$ cat src/rtl/i2c_pkg.sv
// Shared definitions for the I2C configuration path: sequencer state
// encoding, the 24-bit write word layout and the default register table.
package i2c_pkg;

  localparam int I2C_WORD_W = 24;

  // Byte fields inside one write word.
  localparam int ADDR_LSB = 16;
  localparam int SUB_LSB  = 8;
  localparam int DATA_LSB = 0;

  typedef logic [I2C_WORD_W-1:0] i2c_word_t;

  typedef enum logic [3:0] {
    S_IDLE     = 4'd0,
    S_FETCH    = 4'd1,
    S_LOAD     = 4'd2,
    S_GO       = 4'd3,
    S_WAIT_END = 4'd4,
    S_CHECK    = 4'd5,
    S_GAP      = 4'd6,
    S_DONE     = 4'd7,
    S_ERROR    = 4'd8
  } state_e;

  function automatic i2c_word_t make_word(input logic [7:0] addr,
                                          input logic [7:0] sub,
                                          input logic [7:0] data);
    i2c_word_t w;
    w = '0;
    w[ADDR_LSB +: 8] = addr;
    w[SUB_LSB  +: 8] = sub;
    w[DATA_LSB +: 8] = data;
    return w;
  endfunction

  // Default codec init table; entries beyond the list read as zero.
  function automatic i2c_word_t default_table(input int idx);
    i2c_word_t w;
    case (idx)
      0:       w = make_word(8'h34, 8'h00, 8'h1F);
      1:       w = make_word(8'h34, 8'h02, 8'h17);
      2:       w = make_word(8'h34, 8'h04, 8'h79);
      3:       w = make_word(8'h34, 8'h06, 8'h79);
      4:       w = make_word(8'h34, 8'h08, 8'h12);
      5:       w = make_word(8'h34, 8'h0A, 8'h06);
      6:       w = make_word(8'h34, 8'h0C, 8'h00);
      7:       w = make_word(8'h34, 8'h0E, 8'h01);
      8:       w = make_word(8'h34, 8'h10, 8'h02);
      9:       w = make_word(8'h34, 8'h12, 8'h01);
      default: w = '0;
    endcase
    return w;
  endfunction

endpackage

$ cat src/rtl/i2c_config_sequencer.sv
// Walks the register table and hands each word to the 3-byte I2C write
// controller, retrying NACKed or timed-out transfers and reporting
// done, or error with the failing index.
//
// Controller handshake: i2c_go is a single-cycle request that is only
// raised while no transfer is outstanding; the controller answers with a
// single-cycle i2c_end, qualified by i2c_nack in that same cycle. An
// i2c_end that arrives while no transfer is outstanding is ignored, and a
// missing i2c_end is closed out by the timeout as a failed transfer.
module i2c_config_sequencer
  import i2c_pkg::*;
#(
  parameter int NUM_REGS       = 16,
  parameter int IDX_W          = 4,
  parameter int MAX_RETRY      = 3,
  parameter int GAP_CYCLES     = 16,
  parameter int TIMEOUT_CYCLES = 64
) (
  input  logic                  CLK,
  input  logic                  reset,
  input  logic                  start,
  output logic [IDX_W-1:0]      lut_addr,
  input  logic [I2C_WORD_W-1:0] lut_data,
  output logic [I2C_WORD_W-1:0] i2c_data,
  output logic                  i2c_go,
  input  logic                  i2c_end,
  input  logic                  i2c_nack,
  output logic                  busy,
  output logic                  done,
  output logic                  error,
  output logic [IDX_W-1:0]      err_index,
  output state_e                dbg_state
);

  localparam int RETRY_W = (MAX_RETRY > 0) ? $clog2(MAX_RETRY + 1) : 1;
  localparam int GAP_W   = (GAP_CYCLES > 1) ? $clog2(GAP_CYCLES) : 1;
  localparam int TMO_W   = $clog2(TIMEOUT_CYCLES);

  localparam logic [IDX_W-1:0]   IDX_LAST  = IDX_W'(NUM_REGS - 1);
  localparam logic [RETRY_W-1:0] RETRY_MAX = RETRY_W'(MAX_RETRY);
  localparam logic [GAP_W-1:0]   GAP_LAST  = GAP_W'(GAP_CYCLES - 1);
  localparam logic [TMO_W-1:0]   TMO_LAST  = TMO_W'(TIMEOUT_CYCLES - 1);

  state_e             state_d,     state_q;
  logic [IDX_W-1:0]   idx_d,       idx_q;
  logic [RETRY_W-1:0] retry_d,     retry_q;
  logic [GAP_W-1:0]   gap_d,       gap_q;
  logic [TMO_W-1:0]   tmo_d,       tmo_q;
  logic               fail_d,      fail_q;
  logic [IDX_W-1:0]   lut_addr_d,  lut_addr_q;
  i2c_word_t          i2c_data_d,  i2c_data_q;
  logic               i2c_go_d,    i2c_go_q;
  logic               busy_d,      busy_q;
  logic               done_d,      done_q;
  logic               error_d,     error_q;
  logic [IDX_W-1:0]   err_index_d, err_index_q;

  // Next-state and next-output computation for the sequencer.
  always_comb begin
    state_d     = state_q;
    idx_d       = idx_q;
    retry_d     = retry_q;
    gap_d       = gap_q;
    tmo_d       = tmo_q;
    fail_d      = fail_q;
    lut_addr_d  = lut_addr_q;
    i2c_data_d  = i2c_data_q;
    err_index_d = err_index_q;

    case (state_q)
      S_IDLE, S_DONE, S_ERROR: begin
        if (start) begin
          state_d = S_FETCH;
          idx_d   = '0;
          retry_d = '0;
        end
      end
      S_FETCH: state_d = S_LOAD;
      S_LOAD: begin
        i2c_data_d = lut_data;
        state_d    = S_GO;
      end
      S_GO: begin
        tmo_d   = '0;
        state_d = S_WAIT_END;
      end
      S_WAIT_END: begin
        // A real end beats a timeout expiring in the same cycle.
        if (i2c_end) begin
          fail_d  = i2c_nack;
          state_d = S_CHECK;
        end else if (tmo_q == TMO_LAST) begin
          fail_d  = 1'b1;
          state_d = S_CHECK;
        end else begin
          tmo_d = tmo_q + 1'b1;
        end
      end
      S_CHECK: begin
        if (!fail_q) begin
          retry_d = '0;
          // Decide DONE before incrementing so the index never wraps.
          if (idx_q == IDX_LAST) begin
            state_d = S_DONE;
          end else begin
            idx_d   = idx_q + 1'b1;
            gap_d   = '0;
            state_d = S_GAP;
          end
        end else if (retry_q < RETRY_MAX) begin
          retry_d = retry_q + 1'b1;
          gap_d   = '0;
          state_d = S_GAP;
        end else begin
          err_index_d = idx_q;
          state_d     = S_ERROR;
        end
      end
      S_GAP: begin
        if (gap_q == GAP_LAST) begin
          state_d = S_FETCH;
        end else begin
          gap_d = gap_q + 1'b1;
        end
      end
      default: state_d = S_IDLE;
    endcase

    // The ROM address is registered on entry to FETCH so the word is
    // ready at the ROM output by the time LOAD samples it.
    if (state_d == S_FETCH) begin
      lut_addr_d = idx_d;
    end

    i2c_go_d = (state_q == S_GO);
    busy_d   = !(state_d inside {S_IDLE, S_DONE, S_ERROR});
    done_d   = (state_d == S_DONE);
    error_d  = (state_d == S_ERROR);
  end

  // State, counters and registered outputs.
  always_ff @(posedge CLK) begin
    if (reset) begin
      state_q     <= S_IDLE;
      idx_q       <= '0;
      retry_q     <= '0;
      gap_q       <= '0;
      tmo_q       <= '0;
      fail_q      <= 1'b0;
      lut_addr_q  <= '0;
      i2c_data_q  <= '0;
      i2c_go_q    <= 1'b0;
      busy_q      <= 1'b0;
      done_q      <= 1'b0;
      error_q     <= 1'b0;
      err_index_q <= '0;
    end else begin
      state_q     <= state_d;
      idx_q       <= idx_d;
      retry_q     <= retry_d;
      gap_q       <= gap_d;
      tmo_q       <= tmo_d;
      fail_q      <= fail_d;
      lut_addr_q  <= lut_addr_d;
      i2c_data_q  <= i2c_data_d;
      i2c_go_q    <= i2c_go_d;
      busy_q      <= busy_d;
      done_q      <= done_d;
      error_q     <= error_d;
      err_index_q <= err_index_d;
    end
  end

  assign lut_addr  = lut_addr_q;
  assign i2c_data  = i2c_data_q;
  assign i2c_go    = i2c_go_q;
  assign busy      = busy_q;
  assign done      = done_q;
  assign error     = error_q;
  assign err_index = err_index_q;
  assign dbg_state = state_q;

endmodule

$ cat config.mk
export PLATFORM = ihp-sg13g2
export DESIGN_NAME = i2c_config_sequencer
export DESIGN_NICKNAME = d
export VERILOG_FILES = /design/src/rtl/i2c_pkg.sv /design/src/rtl/i2c_config_sequencer.sv
export SDC_FILE = /design/constraint.sdc
export NUM_CORES = 1
export LEC_CHECK = 0
export ABC_AREA = 1
export BUFFER_PORTS_ARGS = -buffer_cell sg13g2_buf_4
export CORE_ASPECT_RATIO = 0.7
export CORE_MARGIN = 35
export CORE_UTILIZATION = 50
export DETAILED_ROUTE_END_ITERATION = 8
export PLACE_DENSITY = 0.76
export SETUP_SLACK_MARGIN = 0.1
export SYNTH_ARGS = -nofsm -noshare
export SYNTH_HDL_FRONTEND = slang
export SYNTH_SLANG_ARGS = --single-unit
$ cat constraint.sdc
create_clock -name CLK -period 2.5 [get_ports CLK]
set_input_delay 0 -clock CLK [delete_from_list [all_inputs] [get_ports CLK]]
set_output_delay 0 -clock CLK [all_outputs]
set_load 0.01 [all_outputs]
# Yosys cells after proc, flatten, opt, wreduce, memory -nomap -nowiden
# Index checks and enable logic that the tools add are counted.
classes:
  n_reduce_logical: 14
  magnitude_cmp: 1
  n_eq_ne: 20
  add_sub_neg: 4
  n_bitwise: 1
  n_mux: 26
op_table:
  columns: ["cell", "count"]
  rows:
  - ["2-to-1 mux 4 bit", 13]
  - ["one-hot mux 4 bit (7 select lines)", 1]
  - ["== test 4 x 3 -> 1 bit, second input constant", 5]
  - ["== test 4 bit, second input constant", 4]
  - ["one-hot mux 4 bit (2 select lines)", 2]
  - ["2-to-1 mux 6 bit", 2]
  - ["one-hot mux 6 bit (2 select lines)", 1]
  - ["AND reduction 3 bit", 3]
  - ["adder 4 x 1 -> 4 bit, second input constant", 2]
  - ["== test 4 x 1 -> 1 bit, second input constant", 2]
  - ["== test 4 x 2 -> 1 bit, second input constant", 2]
  - ["logical NOT 4 bit", 2]
  - ["!= test 2 bit, second input constant", 4]
  - ["nonzero test 2 bit", 4]
  - ["adder 6 x 1 -> 6 bit, second input constant", 1]
  - ["== test 6 bit, second input constant", 1]
  - ["2-to-1 mux 2 bit", 3]
  - ["!= test 3 bit, second input constant", 2]
  - ["one-hot mux 2 bit (2 select lines)", 1]
  - ["AND reduction 4 bit", 1]
  - ["2-to-1 mux 1 bit", 3]
  - ["nonzero test 3 bit", 1]
  - ["OR reduction 3 bit", 1]
  - ["adder 2 x 1 -> 2 bit, second input constant", 1]
  - ["4 further kinds", 4]
totals:
  register_bits: 57
  inputBits: 29
  out_inout_bits: 40

# Depth between registers and ports, before layout
# Gate-level depths: netlist of the first run.
depth:
  depth_word: 7
  depth_mapped: 11
  depth_no_buf: 11

# Worst setup path before layout of the first run
# OpenSTA, ideal clock, no wires.
synth_timing:
  path_type: "register to register"
  start: "reg state_q[1], in the netlist dbg_state[1]"
  end: "reg lut_addr_q[0], in the netlist lut_addr[0]"
  path_stages_with_launch: 12
  t_arrival_ns: 0.931
  setup_time_ns: 0.119
  path_slack_ns: 1.450
  required_time_ns: 2.381
  path_buffers: 0
  path_cell_list: "dfrbpq_1 > inv_1 > nor2_2 > nand2_1 > inv_1 > nand2_1 > nand2_1 > nor2_2 > nand2_2 > nand2_2 > nand2b_1 > nor2b_2"
synth_via:
  elab_chain_len: 4
  elab_cells_between_ends: 17
synth_lines:
  columns: ["element", "line", "rtl"]
  rows:
  - ["from (decl)", "i2c_config_sequencer.sv:44", "state_e state_d, state_q;"]
  - ["from (signal assigned)", "i2c_config_sequencer.sv:158", "state_q <= state_d;"]
  - ["== test 4 x 3 -> 1 bit, or another cell as far along", "i2c_config_sequencer.sv:70", "case (state_q)"]
  - ["OR reduction 3 bit or 2-to-1 mux 4 bit (tied branches)", "i2c_config_sequencer.sv:70, i2c_config_sequencer.sv:89", null]
  - ["one-hot mux 4 bit (7 select lines)", "i2c_config_sequencer.sv:70", null]
  - ["== test 4 x 1 -> 1 bit", "i2c_config_sequencer.sv:131", "if (state_d == S_FETCH) begin"]
  - ["to (signal assigned)", "i2c_config_sequencer.sv:164", "lut_addr_q <= lut_addr_d;"]
  - ["to (decl)", "i2c_config_sequencer.sv:50", "logic [IDX_W-1:0] lut_addr_d, lut_addr_q;"]
# Parallel ways exist; a longest one is shown, timed or not.
# A chain may end at the register's enable or synchronous reset.

# Final worst setup path of the first run
layout_timing:
  start: "reg state_q[1], in the netlist dbg_state[1]"
  end: "reg i2c_data_q[23], in the netlist i2c_data[23]"
layout_via:
  elab_chain_len: 1
layout_lines:
  columns: ["element", "line", "rtl"]
  rows:
  - ["== test 4 x 2 -> 1 bit", "i2c_config_sequencer.sv:70", null]
  - ["to (signal assigned)", "i2c_config_sequencer.sv:165", "i2c_data_q <= i2c_data_d;"]
  - ["to (decl)", "i2c_config_sequencer.sv:51", "i2c_word_t i2c_data_d, i2c_data_q;"]
# Every way passes these cells.

==> run summary, run 1 <==
========================================================================================
Result of the run ......................................................... finished, final reports clean
IO Count ..................................................................           69
Final GP Congestion .......................................................        0.512
Cell type with the highest occurrence count on the critical path ..........        buf_1
Rel. slew slack ...........................................................        91.0%
Final hold viol count .....................................................            0
Wire length on Metal4 .....................................................       120 um
Post-Synthesis Mean Instance Area .........................................   15.4 sq um
Count of nets after finishing .............................................          510
ANT nets after route ......................................................            0
Tightest Pin Transition ...................................................       226 ps
Number of buffers inserted by post-CTS setup repair .......................            0
Total routing resource utilization after global routing ...................        5.03%
Top Metal Used ............................................................       Metal5
Skew-Pair Late Insertion Delay ............................................       240 ps
Starting DRC count in detailed routing ....................................          119
Maximum net fanout on the critical path ...................................            8
Starting utilization of the core area .....................................        52.1%
Seq/Total Area, Yosys .....................................................        56.1%
Clock skew ................................................................      9.49 ps
TritonCTS clock tree ......................................................        built
Overall power consumption .................................................      2.64 mW
Layout overhead on the synthesized area ...................................        39.5%
Remaining Overflow, GRT ...................................................            0
CTS H-Tree Depth ..........................................................            3
Final HPWL DP .............................................................      8.63 mm
Cts bufs inserted .........................................................            9
Area of the core region ................................................... 0.00937 sq mm
Vias in the first global route ............................................         2561
Horizontal die dimension ..................................................       188 um
Metal3 Routed Length ......................................................      4.42 mm
Depth of the worst register-to-register path ..............................            9
Diodes inserted ...........................................................            0
Wl on Metal2 ..............................................................      6.03 mm
Placement Rows ............................................................           21
Number of search-and-repair iterations in the first detailed-routing pass .            4
Leakage ...................................................................       205 nW
Hold Path Cell Cnt ........................................................            4
Most used cells in the layout excluding fill and tap cells ................ buf_4, dfrbpq_1, tiehi
Critical Path RT ..........................................................      2610 ps
Kind of path behind the tightest hold check ...............................    in -> reg
Number of inserted filler cells in the final layout .......................          440
Deepest clock path buffer count ...........................................            2
Min Hold Slack ............................................................      51.4 ps
Final cell utilization of the core ........................................        72.7%
Pins over their fanout limit ..............................................            0
Capturing element type of the critical path ...............................    flip-flop
Number of tapcells ........................................................            0
Vertical extent of the die ................................................       153 um
Total vias in the final route .............................................         2418
Endpoint arrival time on the critical path ................................      1500 ps
Routed WL per cell ........................................................      22.1 um
Count of endpoints failing setup in the final report ......................            0
Number of warning messages in the yosys log ...............................            1
Slowest stage cell, crit path .............................................     dfrbpq_1
Cell-by-cell trace of the critical path ................................... inv_1 > nor2_2 > nand2_1 > buf_1 > buf_1 > buf_1 > buf_1 > o21ai_1 > a21oi_1
Final Slew Violations .....................................................            0
Seq cells post-synth ......................................................           56
Pin count of the biggest net entering global routing ......................            9
Final period util .........................................................        55.7%
Tmin final ................................................................      1390 ps
Most common library cell in the layout ignoring fill and taps .............        buf_4
Max Freq ..................................................................      718 MHz
CTS clk-pin slew, worst paths .............................................        50 ps
Final wirelength ..........................................................      10.6 mm
CTS root buf ..............................................................        buf_4
Category of the worst setup path launch point .............................    flip-flop
Post_cts resized ..........................................................            0
Setup repair after global routing missed its margin .......................           no
First-pass GRT wire length ................................................      16.6 mm
Cell area after synthesis ................................................. 0.00489 sq mm
Setup slack, reg-to-reg ...................................................      1110 ps
Worst-case vdd ir drop ....................................................    0.00322 V
Via density per instance ..................................................         5.05
Fraction of final layout cells sized beyond drive strength 1 ..............        20.5%
Count of input and output buffers .........................................           68
Final setup TNS ...........................................................         0 ps
Origin of the critical flop-to-flop path .................................. dbg_state[1]$_SDFF_PP0_
Largest stage delay on the critical path ..................................       230 ps
Instance count of the mapped netlist ......................................          318
Post-synthesis cell type count ............................................           22
Power per Cell Area .......................................................  387 mW/mm^2
Maxcap violations .........................................................            0
CTS Sinks .................................................................           56
R2R Path End .............................................................. i2c_data[23]$_SDFFE_PP0P_
Worst Path Class, Setup ...................................................   reg -> reg
Initial antenna violation count ...........................................            0
Critical path launch point ................................................ dbg_state[1]$_SDFF_PP0_
Die Footprint ............................................................. 0.0287 sq mm
Endpoint of the worst hold-timing path .................................... i2c_data[11]$_SDFFE_PP0P_
Start point of the worst hold path ........................................        reset
DRC viols .................................................................            0
========================================================================================
==> registers in the layout, indices dropped and copies added (netlist names) <==
| name | flops |
|---|---|
| busy | 1 |
| dbg_state | 3 |
| done | 1 |
| err_index | 4 |
| error | 1 |
| fail_q | 1 |
| gap_q | 4 |
| i2c_data | 24 |
| i2c_go | 1 |
| idx_q | 4 |
| lut_addr | 4 |
| retry_q | 2 |
| tmo_q | 6 |
==> where the power goes <==
part / total (mW) / internal (mW) / switching (mW)
clock network: 0.315 / 0.133 / 0.182
logic: 0.802 / 0.389 / 0.413
registers: 1.52 / 1.45 / 0.0662
total: 2.64 / 1.97 / 0.662
==> worst max-delay path, delay by kind of cell (launching register included) <==
kind	cells	cell delay [ps]
buffers and inverters	5	780
flip-flops	1	230
AO/OA/AOI/OAI	2	170
AND/OR/NAND/NOR	2	90
==> layout make-up <==
cell class / instances / area (sq um) / share of cell area [%]
Multi-Input combinational cell: 198 / 1750 / 25.7
Inverter: 52 / 287 / 4.21
Timing Repair Buffer: 108 / 1500 / 21.9
Sequential cell: 56 / 2740 / 40.2
Tie cell: 56 / 406 / 5.96
Clock buffer: 9 / 131 / 1.92
==> cell families after synthesis <==
group	synth area share [%]
flops	56.1
buf+inv	7.83
simple gates	19.0
other cells	0.148
xor+xnor	0.297
compound gates	16.6
==> worst max path at each step <==
stage                           endpoint  slack (ps)  depth (start not counted)
2_1_floorplan   lut_addr[0]$_SDFFE_PP0P_        1450                         11
3_3_place_gp   i2c_data[23]$_SDFFE_PP0P_        1210                          9
6_report       i2c_data[23]$_SDFFE_PP0P_        1110                          9
4_1_cts        i2c_data[23]$_SDFFE_PP0P_        1100                          9
5_1_grt        i2c_data[23]$_SDFFE_PP0P_         960                          8
3_5_place_dp   i2c_data[23]$_SDFFE_PP0P_        1130                          9
==> metal layers <==
metal | GRT usage [%] | vias to the layer above
Metal1 | - | 1337
Metal3 | 7.94 | 29
Metal4 | 0 | 2
Metal2 | 12.7 | 1050
Metal5 | 0 | -
==> metrics by stage <==
stage	instance area [sq um]	instances	setup WS, ps
after floorplan	5290	373	1450
after global placement	6290	446	1210
after detailed placement	6290	446	1130
after CTS	6820	479	1100
after global routing	6820	479	956
final	6820	479	1110
==> synth_stat cells <==
| cell type | count | share of area (%) |
|---|---|---|
| and3_1 | 2 | 0.52 |
| o21ai_1 | 38 | 7.1 |
| inv_1 | 50 | 5.6 |
| nor3_2 | 1 | 0.33 |
| xnor2_1 | 1 | 0.30 |
| a22oi_1 | 3 | 0.67 |
| tiehi | 1 | 0.15 |
| buf_8 | 1 | 0.48 |
| nor2b_1 | 2 | 0.37 |
| inv_2 | 2 | 0.30 |
| dfrbpq_1 | 56 | 56 |
| nand2_1 | 32 | 4.8 |
| nor2_1 | 28 | 4.2 |
| and2_1 | 3 | 0.56 |
| nand2_2 | 6 | 1.3 |
| a21oi_1 | 48 | 8.9 |
| buf_1 | 10 | 1.5 |
| nand3_1 | 13 | 2.4 |
| nand2b_1 | 6 | 1.1 |
| nor2b_2 | 5 | 1.3 |
| nor3_1 | 3 | 0.56 |
| nor2_2 | 7 | 1.6 |
==> what timing repair did <==
action                                 in CTS  in global routing
endpoints found under the hold margin      24                  0
hold buffers                               24                  0
setup endpoints to repair                   0                  0
Power figures use the tool's default switching activity.
==> run 2: changes to the inputs <==
CORE_UTILIZATION = 49   (was 50)
PLACE_DENSITY = 0.78   (was 0.76)
clock period = 1.2 ns   (was 2.5 ns; I/O delays follow)
==> run summary, run 2 (synthesis results as in run 1) <==
========================================================================================
First-pass GRT wire length ................................................      17.6 mm   +6.0%
Maximum net fanout on the critical path ...................................            6   -2
Rel. slew slack ...........................................................        93.3%   +2.3 points
Power per Cell Area .......................................................  793 mW/mm^2   +110%
Vertical extent of the die ................................................       154 um   +0.55%
Post-placement cell area .................................................. 0.00636 sq mm   +1.0%
Fraction of final layout cells sized beyond drive strength 1 ..............        29.3%   +8.9 points
CTS Sinks .................................................................           56   unchanged
Final cell utilization of the core ........................................        78.0%   +5.3 points
Most common library cell in the layout ignoring fill and taps .............        buf_4
Slowest stage cell, crit path .............................................     dfrbpq_2
Tmin final ................................................................      1240 ps   -156 ps
Min Hold Slack ............................................................      63.2 ps   +11.8 ps
Starting utilization of the core area .....................................        51.7%   -0.42 points
CTS root buf ..............................................................        buf_4
Placement Rows ............................................................           21   unchanged
Critical Path RT ..........................................................      1320 ps   -1290 ps
Via density per instance ..................................................         5.18   +2.6%
Non-filler cells in the finished layout ...................................          525   +9.6%
Most used cells in the layout excluding fill and tap cells ................ buf_4, tiehi, buf_1
Pins over their fanout limit ..............................................            0   unchanged
Pin count of the biggest net entering global routing ......................            9   unchanged
Vias in the first global route ............................................         2596   +1.4%
Final HPWL DP .............................................................      8.92 mm   +3.4%
TritonCTS clock tree ......................................................        built
Failing checks ............................................................ negative setup slack
Buf+Inv Stages, Crit Path .................................................            2   -3
Initial antenna violation count ...........................................            0   unchanged
Number of search-and-repair iterations in the first detailed-routing pass .            4   unchanged
Final GP Congestion .......................................................        0.506   -1.2%
Slack of the critical path ................................................     -37.7 ps   -1140 ps
Count of nets after finishing .............................................          556   +9.0%
Cell type with the highest occurrence count on the critical path ..........       nor2_2
Final period util .........................................................         103%   +47 points
Total routing resource utilization after global routing ...................        5.39%   +0.35 points
Area of the core region ................................................... 0.00945 sq mm   +0.81%
Worst-case vdd ir drop ....................................................     0.0159 V   +390%
Final wirelength ..........................................................      12.2 mm   +15%
ANT nets after route ......................................................            0   unchanged
Max Freq ..................................................................      808 MHz   +13%
CTS H-Tree Depth ..........................................................            3   unchanged
Top Family by Delay on Critical Path ...................................... simple AND/OR/NAND/NOR gates
Final hold viol count .....................................................            0   unchanged
Final Slew Violations .....................................................            0   unchanged
Die Footprint ............................................................. 0.0291 sq mm   +1.2%
Cts bufs inserted .........................................................            9   unchanged
DRC viols .................................................................            0   unchanged
Starting DRC count in detailed routing ....................................          210   +76%
Routed WL per cell ........................................................      23.2 um   +5.0%
Setup repair after global routing missed its margin .......................          yes
Tightest Pin Transition ...................................................       169 ps   -57.5 ps
Overall power consumption .................................................      5.84 mW   +120%
Result of the run ......................................................... finished with violations
Kind of path behind the tightest hold check ...............................    in -> reg
Final setup TNS ...........................................................     -65.7 ps   -65.7 ps
Horizontal die dimension ..................................................       189 um   +0.64%
Maxcap violations .........................................................            0   unchanged
Skew-Pair Late Insertion Delay ............................................       240 ps   about the same
IO Count ..................................................................           69   unchanged
Total vias in the final route .............................................         2720   +12%
Total instance count after detailed placement .............................          454   +1.8%
Max reg flops .............................................................           24   unchanged
Count of endpoints failing setup in the final report ......................            7   +7
Layout overhead on the synthesized area ...................................        50.7%
Category of the worst setup path launch point .............................    flip-flop
Worst Path Class, Setup ...................................................   reg -> reg
Cell-by-cell trace of the critical path ................................... inv_2 > nor3_2 > nor2_2 > nor2_2 > nand3_1 > nor2_2 > buf_1 > nand3_1 > nand2_2 > nor2b_2
Largest stage delay on the critical path ..................................       200 ps   -30 ps
Pre-CTS WS ................................................................     -38.0 ps   -1160 ps
CTS clk-pin slew, worst paths .............................................        50 ps   about the same
Area of all placed cells without fillers .................................. 0.00737 sq mm   +8.1%
Clock skew ................................................................      11.1 ps   +1.58 ps
Deepest clock path buffer count ...........................................            2   unchanged
Number of tapcells ........................................................            0   unchanged
Count of input and output buffers .........................................           68   unchanged
Capturing element type of the critical path ...............................    flip-flop
Endpoint arrival time on the critical path ................................      1360 ps   -140 ps
Diodes inserted ...........................................................            0   unchanged
Leakage ...................................................................       188 nW   -8.5%
Remaining Overflow, GRT ...................................................            0   unchanged
========================================================================================
-- run 2: changes by cell type in the layout (fill, tap and decap cells not counted), sizes merged --
cell,delta
buf,+46
-- run 2: report_power, final --
| part | internal [mW] | switching (mW) |
|---|---|---|
| sequential | 3.03 | 0.149 |
| clock | 0.277 | 0.384 |
| combinational | 0.976 | 1.02 |
| total | 4.29 | 1.55 |
-- run 2: cell type report --
| class | instances | area, sq um |
|---|---|---|
| timing repair buffer | 154 | 1900 |
| inverter | 52 | 316 |
| fill | 404 | 2080 |
| sequential | 56 | 2760 |
| tie | 56 | 406 |
| multi-input combinational | 198 | 1850 |
| clock buffer | 9 | 131 |
-- run 2: worst paths after layout --
kind | start | end | slack, ps | cells after the start
setup / recovery | gap_q[3]$_SDFFE_PP0P_ | lut_addr[2]$_SDFFE_PP0P_ | -40 | 10
setup reg to reg | gap_q[3]$_SDFFE_PP0P_ | lut_addr[2]$_SDFFE_PP0P_ | -40 | 10
hold / removal | i2c_nack | fail_q$_SDFFE_PP0P_ | 60 | 4
hold reg to reg | i2c_data[2]$_SDFFE_PP0P_ | i2c_data[2]$_SDFFE_PP0P_ | 290 | 2
-- run 2: worst reg2reg max path: stages, from the launching register on --
cell	delay [ps]
dfrbpq_2	200
inv_2	40
nor3_2	130
nor2_2	60
nor2_2	70
nand3_1	140
nor2_2	160
buf_1	100
nand3_1	120
nand2_2	60
nor2b_2	30
-- run 2: routing by layer --
metal,wire length (um),track usage [%],vias to the layer above
Metal1,-,-,1429
Metal3,4610,7.84,105
Metal4,513,0,2
Metal2,7050,14.4,1184
Metal5,8,0,-
-- run 2: repair_timing --
action | CTS | global route
hold buffers | 24 | 0
gates resized for setup | 21 | 37
endpoints found under the setup margin | 24 | 44
pin swaps | 13 | 22
setup buffers | 24 | 14
hold endpoints to repair | 24 | 0
==> run 3: changes to the inputs <==
CORE_ASPECT_RATIO = default   (was 0.7)
==> run summary, run 3 (synthesis results as in run 1) <==
========================================================================================
Routed WL per cell ........................................................      22.5 um   -3.0%
Slowest stage cell, crit path .............................................     dfrbpq_2
CTS Sinks .................................................................           56   unchanged
Critical Path RT ..........................................................      1320 ps   about the same
Psw .......................................................................      1.49 mW   -4.0%
Number of tapcells ........................................................            0   unchanged
Vias in the first global route ............................................         2667   +2.7%
Total routing resource utilization after global routing ...................        5.30%   -0.091 points
Buf+Inv Stages, Crit Path .................................................            0   -2
Cell type with the highest occurrence count on the critical path ..........       nor2_2
Tightest Pin Transition ...................................................       202 ps   +33.4 ps
Sequential cell area ...................................................... 0.00276 sq mm   -0.13%
Cell internal power dissipation ...........................................      4.34 mW   +1.3%
CTS H-Tree Depth ..........................................................            3   unchanged
DRC viols .................................................................            0   unchanged
Setup repair after global routing missed its margin .......................          yes
Starting utilization of the core area .....................................        52.1%   +0.33 points
Kind of path behind the tightest hold check ...............................    in -> reg
Via density per instance ..................................................         5.10   -1.5%
Endpoint arrival time on the critical path ................................      1330 ps   -30 ps
Fraction of final layout cells sized beyond drive strength 1 ..............        26.8%   -2.5 points
Clock skew ................................................................      7.63 ps   -3.44 ps
Most common library cell in the layout ignoring fill and taps .............        buf_4
Die Footprint ............................................................. 0.0289 sq mm   -0.77%
Pin count of the biggest net entering global routing ......................            9   unchanged
Area of combinational cells with multiple inputs .......................... 0.00183 sq mm   -1.1%
Clk network pwr share .....................................................        11.2%   about the same
Number of inserted filler cells in the final layout .......................          385   -4.7%
Rel. slew slack ...........................................................        91.9%   -1.3 points
Vertical extent of the die ................................................       170 um   +11%
ANT nets after route ......................................................            0   unchanged
Max reg flops .............................................................           24   unchanged
Sequential Power Share ....................................................        54.3%   -0.2 points
Final period util .........................................................         101%   -2.3 points
Total vias in the final route .............................................         2623   -3.6%
First-pass GRT wire length ................................................      17.1 mm   -2.7%
Area of the core region ................................................... 0.00939 sq mm   -0.63%
Number of search-and-repair iterations in the first detailed-routing pass .            4   unchanged
Cell-by-cell trace of the critical path ................................... nand2_2 > nor3_2 > nor2_2 > nor2_2 > nand3_1 > nor2_2 > nand2_2 > nand2b_1 > nor2b_2
Result of the run ......................................................... finished with violations
Final cell utilization of the core ........................................        77.5%   -0.45 points
Leakage ...................................................................       194 nW   +3.1%
Category of the worst setup path launch point .............................    flip-flop
Wire length on Metal4 .....................................................       255 um   -50%
Crit. path cell count .....................................................            9   -1
Slack of the critical path ................................................     -9.96 ps   +27.7 ps
Cts bufs inserted .........................................................            9   unchanged
Tmin final ................................................................      1210 ps   -27.7 ps
TritonCTS clock tree ......................................................        built
Count of nets after finishing .............................................          545   -2.0%
Net switching fraction of the power .......................................        25.6%   -1.0 points
Power per Cell Area .......................................................  802 mW/mm^2   +1.1%
Largest stage delay on the critical path ..................................       200 ps   about the same
CTS root buf ..............................................................        buf_4
IO Count ..................................................................           69   unchanged
Starting DRC count in detailed routing ....................................          126   -40%
Capturing element type of the critical path ...............................    flip-flop
Wl on Metal2 ..............................................................      5.85 mm   -17%
Overall power consumption .................................................      5.84 mW   about the same
Worst-case vdd ir drop ....................................................     0.0101 V   -36%
Diodes inserted ...........................................................            0   unchanged
Pins over their fanout limit ..............................................            0   unchanged
Layout overhead on the synthesized area ...................................        48.9%
CTS clk-pin slew, worst paths .............................................        50 ps   about the same
Maximum net fanout on the critical path ...................................            6   unchanged
Share of total power in combinational logic ...............................        34.4%   +0.2 points
Final setup TNS ...........................................................     -23.2 ps   +42.4 ps
Deepest clock path buffer count ...........................................            2   unchanged
Hold Path Cell Cnt ........................................................            4   unchanged
Skew-Pair Late Insertion Delay ............................................       240 ps   about the same
Count of input and output buffers .........................................           68   unchanged
Final HPWL DP .............................................................      8.46 mm   -5.2%
Depth of the worst register-to-register path ..............................            9   -1
Final GP Congestion .......................................................        0.532   +5.1%
Failing checks ............................................................ negative setup slack
Maxcap violations .........................................................            0   unchanged
Most used cells in the layout excluding fill and tap cells ................ buf_4, tiehi, dfrbpq_1
Horizontal die dimension ..................................................       170 um   -10%
Final Slew Violations .....................................................            0   unchanged
Top Family by Delay on Critical Path ...................................... simple AND/OR/NAND/NOR gates
Worst Path Class, Setup ...................................................   reg -> reg
Remaining Overflow, GRT ...................................................            0   unchanged
Count of endpoints failing setup in the final report ......................            3   -4
Final wirelength ..........................................................      11.6 mm   -5.1%
Metal3 Routed Length ......................................................      5.46 mm   +18%
Final hold viol count .....................................................            0   unchanged
Placement Rows ............................................................           25   +19%
Initial antenna violation count ...........................................            0   unchanged
Max Freq ..................................................................      826 MHz   +2.3%
========================================================================================
[run 3: through the flow]
stage	hold WS (ps)	instance area [sq um]	setup slack, ps	std cells
after global placement	160	6380	-8.79	454
final	75.6	7280	-9.96	514
after detailed placement	165	6380	-28.9	454
after CTS	59.7	7020	35.7	496
after floorplan	52.7	5290	150	373
after global routing	70.4	7280	-84.3	514
[run 3: repair_timing]
item	in CTS	in global routing
hold buffers	25	0
pin swaps	7	18
gates cloned	0	0
gates resized for setup	14	27
setup endpoints to repair	19	30
hold endpoints to repair	29	0
setup buffers	8	18
[run 3: path summary, 6_finish.rpt]
path / from / slack, ps / end
max: gap_q[1]$_SDFFE_PP0P_ / -10 / lut_addr[2]$_SDFFE_PP0P_
max reg2reg: gap_q[1]$_SDFFE_PP0P_ / -10 / lut_addr[2]$_SDFFE_PP0P_
min: start / 80 / idx_q[3]$_SDFF_PP0_
min reg2reg: retry_q[1]$_SDFFE_PP0P_ / 290 / retry_q[1]$_SDFFE_PP0P_
[run 3: cell type report]
cell class | instances | share of cell area (%)
Multi-Input combinational cell | 198 | 25.2
Inverter | 52 | 4.11
Sequential cell | 56 | 37.9
Tie cell | 56 | 5.58
Clock buffer | 9 | 1.79
Timing Repair Buffer | 143 | 25.4
[run 3: power groups by stage]
stage | Combinational, mW | Clock, mW | Sequential, mW
finish | 2.01 | 0.656 | 3.17
global route | 2.21 | 0.730 | 3.19
floorplan | 0.871 | 0 | 3.24
detailed placement | 1.66 | 0 | 3.20
CTS | 1.80 | 0.676 | 3.17
global placement | 1.63 | 0 | 3.19
[run 3: worst register-to-register path, stage delays in order (launching register included)]
cell and delay (ps):
dfrbpq_2 200, nand2_2 60, nor3_2 120, nor2_2 70
nor2_2 80, nand3_1 150, nor2_2 150, nand2_2 100
nand2b_1 50, nor2b_2 90
[run 3: per-layer routing]
metal | share of wire (%) | GRT usage, %
Metal2 | 51 | 12.7
Metal3 | 47 | 8.85
Metal4 | 2.2 | 0
Metal5 | 0 | 0
